**config.mk**
```make
export PLATFORM = asap7
export DESIGN_NAME = decim_avg
export DESIGN_NICKNAME = d
export VERILOG_FILES = /design/src/rtl/decim_avg.sv
export SDC_FILE = /design/constraint.sdc
export NUM_CORES = 1
export LEC_CHECK = 0
export BUFFER_PORTS_ARGS = -buffer_cell BUFx2_ASAP7_75t_R
export CAP_MARGIN = 20
export CORE_MARGIN = 0.75
export CORE_UTILIZATION = 42
export CORNER = BC
export DETAILED_ROUTE_END_ITERATION = 10
export SKIP_CTS_REPAIR_TIMING = 1
export SLEW_MARGIN = 0
export SYNTH_ARGS = -nofsm -noshare
export SYNTH_HDL_FRONTEND = slang
export SYNTH_SLANG_ARGS = --single-unit
```
**constraint.sdc**
```tcl
# times in ps, capacitances in fF
create_clock -name clk -period 590 [get_ports clk]
set_input_delay 118 -clock clk [delete_from_list [all_inputs] [get_ports clk]]
set_output_delay 118 -clock clk [all_outputs]
set_load 10 [all_outputs]
```
**src/rtl/decim_avg.sv**
```systemverilog
// Block-average decimator: sums 2**LOG2_N valid samples, emits the floor mean
// into a small in-order output FIFO with a valid/ready handshake.
module decim_avg #(
  parameter int DATA_W     = 32,
  parameter int LOG2_N     = 2,
  parameter int FIFO_DEPTH = 2
) (
  input  logic              clk,
  input  logic              reset,
  input  logic [DATA_W-1:0] x,
  input  logic              in_valid,
  output logic [DATA_W-1:0] y,
  output logic              y_valid,
  input  logic              y_ready,
  output logic              overflow
);

  localparam int AW = DATA_W + LOG2_N;
  localparam int PW = (FIFO_DEPTH > 1) ? $clog2(FIFO_DEPTH) : 1;
  localparam int CW = $clog2(FIFO_DEPTH + 1);
  localparam logic [LOG2_N-1:0] LAST = '1;

  logic [AW-1:0]     acc_q, acc_d, sum;
  logic [LOG2_N-1:0] cnt_q, cnt_d;
  logic [DATA_W-1:0] mem_q [FIFO_DEPTH];
  logic [PW-1:0]     wr_q, wr_d, rd_q, rd_d;
  logic [CW-1:0]     count_q, count_d;
  logic [DATA_W-1:0] y_q, y_d, result, head_d;
  logic              ovf_q, ovf_d;
  logic              blk_end, full, pop, push_ok, drop;

  function automatic logic [DATA_W-1:0] floor_mean(input logic [AW-1:0] s);
    return DATA_W'(s >> LOG2_N);
  endfunction

  function automatic logic [PW-1:0] ptr_inc(input logic [PW-1:0] p);
    return (p == PW'(FIFO_DEPTH - 1)) ? '0 : p + 1'b1;
  endfunction

  // Accumulate stage: the first sample of a block overwrites the stale sum
  always_comb begin
    sum     = ((cnt_q == '0) ? '0 : acc_q) + AW'(x);
    blk_end = in_valid && (cnt_q == LAST);
    result  = floor_mean(sum);
    acc_d   = acc_q;
    cnt_d   = cnt_q;
    if (in_valid) begin
      acc_d = sum;
      cnt_d = cnt_q + 1'b1;
    end
  end

  // FIFO stage: a pop on a full FIFO frees the slot for a same-edge push
  always_comb begin
    full    = (count_q == CW'(FIFO_DEPTH));
    pop     = (count_q != '0) && y_ready;
    push_ok = blk_end && (!full || pop);
    drop    = blk_end && full && !pop;
    wr_d    = push_ok ? ptr_inc(wr_q) : wr_q;
    rd_d    = pop ? ptr_inc(rd_q) : rd_q;
    count_d = count_q;
    if (push_ok && !pop)      count_d = count_q + CW'(1);
    else if (!push_ok && pop) count_d = count_q - CW'(1);
    head_d  = (push_ok && (rd_d == wr_q)) ? result : mem_q[rd_d];
    y_d     = (count_d != '0) ? head_d : y_q;
    ovf_d   = ovf_q | drop;
  end

  always_ff @(posedge clk or posedge reset) begin
    if (reset) begin
      acc_q   <= '0;
      cnt_q   <= '0;
      wr_q    <= '0;
      rd_q    <= '0;
      count_q <= '0;
      y_q     <= '0;
      ovf_q   <= 1'b0;
    end else begin
      acc_q   <= acc_d;
      cnt_q   <= cnt_d;
      wr_q    <= wr_d;
      rd_q    <= rd_d;
      count_q <= count_d;
      y_q     <= y_d;
      ovf_q   <= ovf_d;
    end
  end

  always_ff @(posedge clk) begin
    if (push_ok) mem_q[wr_q] <= result;
  end

  assign y        = y_q;
  assign y_valid  = (count_q != '0);
  assign overflow = ovf_q;

endmodule

```
==> impl_results.md, run 1 <==
- Via density per instance: 7.88
- Crit-path cells: BUFx3 > OR3x1 > INVx1 > AO21x1 > NAND2x1 > OA21x2 > NAND2x1 > AND4x1 > AO21x1 > OR3x1
- # port buffers: 69
- Register bit total from synthesis: 137
- DRT Pass-1 Iters: 4
- DIE AREA: 421 um^2
- Layout cell share with drive strength beyond 1: 36.8%
- Vias in the first global route: 9987
- Worst-path maximum fanout: 38
- Initial Util: 42.3%
- N_diodes: 0
- First-pass GRT wire length: 5.36 mm
- Reg2Reg Depth: 10
- Reg clk slew, reported paths: 13 ps
- Die W: 20.5 um
- Cell area after synthesis: 152 um^2
- Pwr dens: 20700 nW/um^2
- Asr flop ratio synth: 53.3%
- Fill count: 1903
- Clk buf depth: 2
- Post-layout min period: 401 ps
- Initial DRC Count: 317
- Gate power share: 65.0%
- Num CTS Buffers: 17
- Cells on Worst Hold Path: 1
- Commonest cells after routing, fill and taps aside: 119 x AO21x1, 114 x NAND2x1, 111 x AND2x2
- Total number of vias: 11.3k
- Clock latency on the worst-skew pair: 68 ps
- Clock root buffer: BUFx4
- GPL Wtd Cong: 0.579
- Area grow syn2layout: 7.47%
- Peak VDD IR: 4750 uV
- Clock Power Share: 11.1%
- Final hold slack: 35.8 ps
- Delay-heaviest family, CP: simple AND/OR/NAND/NOR gates
- Final Cycle Share: 67.9%
- Final WL: 3.44 mm
- WP depth: 10
- Die height: 20.5 um
- H-Tree Level Count: 4
- Lkg Pwr: 0.0969 uW
- Worst Skew: 6.83 ps
- Required @ worst endpoint: 640 ps
- CTS tree: built
- Core Footprint: 359 um^2
- Number of warnings issued by yosys: 1
- Bufs and invs on worst path: 2
- WP data arrival: 451 ps
- Status: finished, final reports clean
- Final Hold Viols: 0
- Final nets: 1324
- RSZ-0062 raised after global routing: false
- HPWL Detailed: 2.39 mm
- Flop pwr share: 23.9%
- Crit start category: register
- Int Pwr: 1860 uW
- Largest net degree at the start of global routing: 51
- Slew at the pin closest to its max-slew limit: 203 ps
- Crit-path slowest cell: NAND2x1
- DR WL/cell: 2.39 um
- Setup TNS: 0 ps
- FP Rows: 70
- Fmax: 2.50 GHz
- Max incr delay on CP: 86 ps
- Finish-stage setup viols: 0
- Final ANT Viol Nets: 0
- Slew Limit Fails: 0
- Post-Syn Area per Cell: 0.125 um^2
- Worst Hold Class: reg -> reg
- Gr usage total: 9.84%
- Count of cell types in the netlist: 45
- Placement Setup Slack: 127 ps
- Ys flop type: DFFASRHQNx1
- Fin worst setup slack: 189 ps
- Cells after Synth: 1220
- CP Class: reg -> reg
- P_sw: 1530 uW
- Register area share after synthesis: 30.5%
- Drt drc: 0
- Sw Ratio: 45.1%
- Slew HR: 36.5%
- MaxCap Viol Count: 0
- I/O Pins: 70
- CP Capture Type: register
- CTS sink count: 137
- Commonest non-fill, non-tap cell in the layout: AO21x1
- Total grt overflow: 0
-- power groups by stage --
stage | Combinational [uW] | Sequential, uW | Clock [uW]
floorplan | 2030 | 758 | 0
CTS | 2200 | 813 | 380
global route | 2290 | 824 | 392
finish | 2200 | 811 | 376
global placement | 2180 | 822 | 0
detailed placement | 2190 | 822 | 0
-- flip-flops by register name, summed over array words and instances (netlist names) --
name,flops
acc_q,34
cnt_q,2
count_q,2
mem_q,64
overflow,1
rd_q,1
wr_q,1
y,32
-- synthesized netlist by cell type (3+ instances only) --
cell,instances,share of area (%)
AO221x1,16,1.5
AOI211x1,6,0.69
AO21x2,3,0.20
OR2x2,25,1.4
AOI21x1,55,4.2
BUFx3,7,0.40
XOR2x2,8,0.84
BUFx2,89,4.3
INVx1,91,2.6
DFFHQNx1,64,12
OAI21x1,10,0.77
AO21x1,119,6.8
OA21x2,106,7.1
OA211x2,38,2.9
AND5x1,11,0.84
XNOR2x1,5,0.58
AND2x2,111,6.4
OR3x1,18,1.0
MAJx2,9,0.78
XNOR2x2,57,6.0
AND4x1,20,1.3
OR4x1,6,0.40
NOR2x1,51,2.9
NAND2x1,115,6.6
AO31x2,3,0.46
DFFASRHQNx1,73,18
AO32x1,32,2.5
AND3x1,23,1.3
AO22x1,30,2.6
-- per-layer routing --
layer | wire length [um] | GRT usage, % | up-vias | share of wire (%)
M7 | 0 | 0 | - | 0
M6 | 0 | 0 | 0 | 0
M2 | 1510 | 25.2 | 6483 | 44
M5 | 69 | 1.93 | 0 | 2.0
M4 | 261 | 2.32 | 52 | 7.6
M1 | - | - | 4286 | -
M3 | 1600 | 18.6 | 525 | 46
-- cell type report --
cell class | instances | area [um^2] | share of cell area (%)
inverters | 92 | 4.07 | 2.49
repair buffers | 76 | 5.64 | 3.45
multi-input cells | 890 | 93.8 | 57.4
clock buffers | 17 | 3.37 | 2.06
well taps | 140 | 4.08 | 2.50
clock inverters | 15 | 2.81 | 1.72
tie cells | 73 | 3.19 | 1.95
flip-flops and latches | 137 | 46.3 | 28.4
-- cells by family after synthesis --
| group | share of synthesized area, % |
|---|---|
| adders and majority gates | 0.911 |
| AOI/OAI and AO/OA | 30.6 |
| DFF | 30.5 |
| buffers and inverters | 7.78 |
| other | 0.0288 |
| xor gates and xnor gates | 7.43 |
| and+or+nand+nor | 22.7 |
-- worst paths after layout --
check | startpoint | to | slack, ps
max | cnt_q[0] | y[29] | 189
min | mem_q[1][2] | mem_q[1][2] | 36
max reg2reg | cnt_q[0] | y[29] | 189
min reg2reg | mem_q[1][2] | mem_q[1][2] | 36
max in group asynchronous | reset | acc_q[19] | 429
min in group asynchronous | reset | cnt_q[1] | 67
-- worst register-to-register path: stages, from the launching register on --
cell and delay (ps):
DFFASRHQNx1 52, BUFx3 35, OR3x1 59, INVx1 28, AO21x1 20, NAND2x1 6
OA21x2 21, NAND2x1 86, AND4x1 55, AO21x1 13, OR3x1 12
-- stage by stage --
| step | instance area (um^2) | total power, uW | utilization [%] | instances |
|---|---|---|---|---|
| 2_1_floorplan | 155 | 2790 | - | 1292 |
| 3_3_place_gp | 157 | 3010 | 43.7 | 1408 |
| 3_5_place_dp | 157 | 3010 | 43.7 | 1408 |
| 4_1_cts | 163 | 3390 | 45.5 | 1440 |
| 5_1_grt | 163 | 3510 | 45.5 | 1440 |
| 6_report | 163 | 3390 | 45.5 | 1440 |
(Power assumes the default switching activity.)
==> inputs of run 2 (changes only) <==
==> constraint.sdc (replaced) <==
# times in ps, capacitances in fF
create_clock -name clk -period 360 [get_ports clk]
set_input_delay 72 -clock clk [delete_from_list [all_inputs] [get_ports clk]]
set_output_delay 72 -clock clk [all_outputs]
set_load 10 [all_outputs]
==> impl_results.md, run 2 (same netlist as run 1, synthesis figures left out) <==
- Status: finished, final reports clean
- Vias in the first global route: 9976 (-0.11%)
- Worst-path maximum fanout: 32 (-16%)
- Fill count: 1927 (+1.3%)
- Worst Skew: 12.3 ps (+5.52 ps)
- Layout cell share with drive strength beyond 1: 37.9% (+1.1 points)
- Peak VDD IR: 7890 uV (+66%)
- Worst Hold Class: in -> reg
- Crit-path slowest cell: DFFASRHQNx1
- MaxCap Viol Count: 0 (unchanged)
- Total number of vias: 11.5k (+0.98%)
- Drt drc: 0 (unchanged)
- Clock root buffer: BUFx4
- Num CTS Buffers: 17 (unchanged)
- Pwr dens: 34300 nW/um^2 (+65%)
- Finish-stage setup viols: 0 (unchanged)
- First-pass GRT wire length: 5.48 mm (+2.3%)
- HPWL Detailed: 2.57 mm (+7.5%)
- Final ANT Viol Nets: 0 (unchanged)
- Final Cycle Share: 95.8% (+28 points)
- Die height: 20.5 um (unchanged)
- DRT Pass-1 Iters: 4 (unchanged)
- WP data arrival: 394 ps (-57 ps)
- DR WL/cell: 2.43 um (+1.6%)
- Area grow syn2layout: 8.80%
- Initial DRC Count: 255 (-20%)
- Crit start category: register
- Slew at the pin closest to its max-slew limit: 196 ps (-6.63 ps)
- Clk buf depth: 2 (unchanged)
- DIE AREA: 421 um^2 (unchanged)
- Slew HR: 38.6% (+2.1 points)
- Commonest non-fill, non-tap cell in the layout: AO21x1
- Gr usage total: 10.2% (+0.33 points)
- Commonest cells after routing, fill and taps aside: 119 x AO21x1, 114 x NAND2x1, 110 x AND2x2
- Most flops, register: mem_q
- Slew Limit Fails: 0 (unchanged)
- # port buffers: 69 (unchanged)
- Lkg Pwr: 0.100 uW (+3.6%)
- Largest net degree at the start of global routing: 47 (-7.8%)
- Clock latency on the worst-skew pair: 70 ps (+3 ps)
- FP Rows: 70 (unchanged)
- N_diodes: 0 (unchanged)
- DR WL M4: 276 um (+5.7%)
- Max FFs per register: 64 (unchanged)
- GPL Wtd Cong: 0.585 (+1.1%)
- Final Hold Viols: 0 (unchanged)
- Post-layout min period: 345 ps (-55.7 ps)
- Max incr delay on CP: 51 ps (-34 ps)
- Crit-path cells: BUFx6f > AND2x4 > BUFx6f > AND3x1 > OA33x2 > OR3x1 > OA222x2 > AO221x1 > AO21x1 > XNOR2x1 > OAI21x1 > OA21x2
- Reg clk slew, reported paths: 12 ps (about the same)
- Most frequent CP cell: BUFx6f
- Total grt overflow: 0 (unchanged)
- WL M3: 1.68 mm (+5.3%)
- Final WL: 3.55 mm (+3.2%)
- Power Total: 5670 uW (+67%)
- Core Footprint: 359 um^2 (unchanged)
- Fmax: 2.90 GHz (+16%)
- H-Tree Level Count: 4 (unchanged)
- Cells on Worst Hold Path: 3 (+2)
- Die W: 20.5 um (unchanged)
- Via density per instance: 7.83 (-0.61%)
- RSZ-0062 raised after global routing: false
- CP Capture Type: register
- CTS tree: built
- Reg2Reg Depth: 12 (+2)
- Required @ worst endpoint: 409 ps (-231 ps)
- Final instance area: 165 um^2 (+1.2%)
- Wire length on M2: 1.53 mm (+0.99%)
- Placed cell areas: 160 um^2 (+1.7%)
- Initial Util: 42.3% (unchanged)
- CTS sink count: 137 (unchanged)
- I/O Pins: 70 (unchanged)
- CP Class: reg -> reg
- Final nets: 1348 (+1.8%)
-- run 2: per-layer routing --
layer,vias to the layer above,share of wire [%],global-route usage [%]
M3,564,47,19.6
M1,4331,-,-
M7,-,0,0
M4,64,7.8,2.57
M2,6498,43,25.4
M6,0,0,0
M5,0,1.8,1.99
-- run 2: worst paths after layout --
kind / start / to / slack (ps)
min in group asynchronous: reset / y[26] / 39
worst min register to register: mem_q[1][2] / mem_q[1][2] / 36
worst max-delay path: cnt_q[1] / y[27] / 15
max in group asynchronous: reset / y[25] / 246
worst max register to register: cnt_q[1] / y[27] / 15
worst min-delay path: x[0] / acc_q[0] / 29
-- run 2: critical path, delay by kind of cell (launching register included) --
family                 cells  cell delay [ps]
AO/OA/AOI/OAI              6              124
AND/OR/NAND/NOR            3               69
flip-flops                 1               51
buffers and inverters      2               49
XOR/XNOR                   1               25
-- run 2: area by class of cell --
type / instances / area, um^2 / area share, %
Sequential cell: 137 / 46.3 / 28.0
Inverter: 92 / 4.07 / 2.46
Tap cell: 140 / 4.08 / 2.47
Clock buffer: 24 / 4.93 / 2.98
Timing Repair Buffer: 100 / 8.21 / 4.96
Multi-Input combinational cell: 890 / 93.9 / 56.8
Clock inverter: 7 / 0.642 / 0.388
Tie cell: 73 / 3.19 / 1.93
-- run 2: power breakdown --
part / internal [uW] / total [uW] / switching, uW
registers: 1050 / 1330 / 281
clock network: 399 / 653 / 254
logic: 1750 / 3680 / 1940
total: 3190 / 5670 / 2470
-- run 2: through the flow --
| stage | setup TNS [ps] | util [%] | setup slack (ps) | hold WS [ps] | std cells |
|---|---|---|---|---|---|
| floorplan | -10.3 | - | -9.22 | 34.6 | 1292 |
| global placement | 0 | 44.5 | 21.0 | 35.7 | 1432 |
| detailed placement | 0 | 44.5 | 18.1 | 36.2 | 1432 |
| CTS | 0 | 46.0 | 19.8 | 27.0 | 1463 |
| global route | 0 | 46.0 | 8.84 | 25.2 | 1463 |
| finish | 0 | 46.0 | 15.1 | 29.4 | 1463 |
==> inputs of run 3 (changes only) <==
--- a/config.mk
+++ b/config.mk
@@ -7,8 +7,7 @@
 export LEC_CHECK = 0
 export BUFFER_PORTS_ARGS = -buffer_cell BUFx2_ASAP7_75t_R
 export CAP_MARGIN = 20
-export CORE_MARGIN = 0.75
-export CORE_UTILIZATION = 42
+export CORE_UTILIZATION = 40
 export CORNER = BC
 export DETAILED_ROUTE_END_ITERATION = 10
 export SKIP_CTS_REPAIR_TIMING = 1
==> impl_results.md, run 3 (same netlist as run 1, synthesis figures left out) <==
- Worst Skew: 4.81 ps (-7.53 ps)
- Initial DRC Count: 299 (+17%)
- Delay-heaviest family, CP: simple AND/OR/NAND/NOR gates
- Final WL: 3.58 mm (+0.79%)
- Via density per instance: 7.88 (+0.66%)
- CTS tree: built
- N_diodes: 0 (unchanged)
- Placement Setup Slack: 17.7 ps (-0.444 ps)
- Die height: 21.5 um (+4.7%)
- Num CTS Buffers: 17 (unchanged)
- Gr usage total: 9.40% (-0.77 points)
- Worst-path maximum fanout: 36 (+13%)
- Slew HR: 56.9% (+18 points)
- Clock root buffer: BUFx4
- Final Hold Viols: 0 (unchanged)
- Final nets: 1342 (-0.45%)
- Final Cycle Share: 96.9% (+1.1 points)
- WP data arrival: 398 ps (+4 ps)
- Initial Util: 40.8% (-1.5 points)
- Sw Ratio: 43.7% (+0.080 points)
- Area grow syn2layout: 8.83% (about the same)
- Post-layout min period: 349 ps (+3.99 ps)
- Fin worst setup slack: 11.2 ps (-3.99 ps)
- Fmax: 2.87 GHz (-1.1%)
- Commonest non-fill, non-tap cell in the layout: AO21x1
- Layout Utilization: 44.4% (-1.6 points)
- CP Class: reg -> reg
- HPWL Detailed: 2.60 mm (+0.80%)
- Largest net degree at the start of global routing: 74 (+57%)
- DRT Pass-1 Iters: 4 (unchanged)
- Clock latency on the worst-skew pair: 65 ps (-5 ps)
- First-pass GRT wire length: 5.48 mm (about the same)
- Clock Power Share: 12.2% (+0.7 points)
- H-Tree Level Count: 4 (unchanged)
- Layout cell share with drive strength beyond 1: 37.6% (-0.24 points)
- Most flops, register: mem_q
- Required @ worst endpoint: 410 ps (about the same)
- Slew at the pin closest to its max-slew limit: 138 ps (-58.7 ps)
- Fill count: 1918 (-0.47%)
- Vias in the first global route: 9955 (-0.21%)
- Peak VDD IR: 8570 uV (+8.6%)
- FP Rows: 71 (+1.4%)
- Final ANT Viol Nets: 0 (unchanged)
- Max FFs per register: 64 (unchanged)
- WL M3: 1.68 mm (-0.36%)
- Core Footprint: 373 um^2 (+3.7%)
- DIE AREA: 462 um^2 (+9.7%)
- Int Pwr: 3200 uW (+0.23%)
- DR WL/cell: 2.45 um (+0.99%)
- MaxCap Viol Count: 0 (unchanged)
- RSZ-0062 raised after global routing: false
- Drt drc: 0 (unchanged)
- Crit start category: register
- P_sw: 2490 uW (+0.56%)
- DR WL M4: 326 um (+18%)
- Commonest cells after routing, fill and taps aside: 119 x AO21x1, 114 x NAND2x1, 110 x AND2x2
- Wire length on M2: 1.51 mm (-1.4%)
- Slew Limit Fails: 0 (unchanged)
- Status: finished, final reports clean
- I/O Pins: 70 (unchanged)
- Bufs and invs on worst path: 2 (unchanged)
- Die W: 21.5 um (+4.7%)
- Gate power share: 64.3% (-0.7 points)
- Finish-stage setup viols: 0 (unchanged)
- CTS sink count: 137 (unchanged)
- Pwr dens: 34400 nW/um^2 (+0.35%)
- Total grt overflow: 0 (unchanged)
- Max incr delay on CP: 51 ps (about the same)
- Flop pwr share: 23.4% (about the same)
- Lkg Pwr: 0.100 uW (-0.24%)
- # port buffers: 69 (unchanged)
- Power Total: 5690 uW (+0.37%)
- Total number of vias: 11.5k (+0.45%)
- CP Capture Type: register
- Most frequent CP cell: AND2x2
- GPL Wtd Cong: 0.587 (+0.29%)
- Crit-path slowest cell: DFFASRHQNx1
- Reg clk slew, reported paths: 13 ps (about the same)
- Worst Hold Class: in -> reg
- Crit-path cells: BUFx6f > AND2x6 > BUFx3 > AO21x1 > AO32x1 > AND2x2 > AND2x2 > AND3x1 > AND2x2 > AOI221x1 > XNOR2x2 > OAI22x1
- Clk buf depth: 2 (unchanged)
-- run 3: cell count changes in the layout (fill, tap and decap cells not counted), sizes merged --
cell / previous run / this run
CKINVDC: 0 / 1
BUF: 124 / 118
-- run 3: area by class of cell --
cell class	instances	area [um^2]	area share, %
multi-input combinational	890	93.9	56.8
sequential	137	46.3	28.0
timing repair buffer	94	7.51	4.54
clock buffer	24	5.22	3.16
tap	142	4.14	2.50
inverter	92	4.07	2.46
tie	73	3.19	1.93
clock inverter	8	1.01	0.608
-- run 3: worst paths after layout --
check,start,to,slack [ps],cells after the start
worst max-delay path,cnt_q[1],acc_q[33],11,12
max in group asynchronous,reset,acc_q[19],284,3
worst min-delay path,x[0],acc_q[0],29,3
min in group asynchronous,reset,y[2],29,3
worst max register to register,cnt_q[1],acc_q[33],11,12
worst min register to register,mem_q[1][2],mem_q[1][2],36,1
-- run 3: routing by layer --
layer / share of wire [%] / track usage, %
M3: 47 / 17.9
M6: 0 / 0
M5: 2.0 / 1.90
M4: 9.1 / 2.43
M7: 0 / 0
M2: 42 / 23.7
-- run 3: stage by stage --
step	setup TNS [ps]	cell area, um^2	std cells	hold slack, ps
5_1_grt	0	165	1460	25.1
2_1_floorplan	-10.3	156	1292	34.6
3_3_place_gp	0	159	1428	35.6
6_report	0	165	1460	28.5
4_1_cts	0	165	1460	26.2
3_5_place_dp	0	159	1428	35.8
-- run 3: worst reg2reg max path, delay by kind of cell (launching register included) --
kind / cells / stage delay (ps)
AO/OA/AOI/OAI: 4 / 73
XOR/XNOR: 1 / 32
buffers and inverters: 2 / 63
flip-flops: 1 / 51
AND/OR/NAND/NOR: 5 / 116
-- run 3: power by group through the flow --
stage          logic [uW]  clock network (uW)  registers, uW
2_1_floorplan        3360                   0           1240
3_3_place_gp         3640                   0           1350
3_5_place_dp         3660                   0           1350
4_1_cts              3660                 701           1340
5_1_grt              3810                 719           1350
6_report             3660                 696           1330
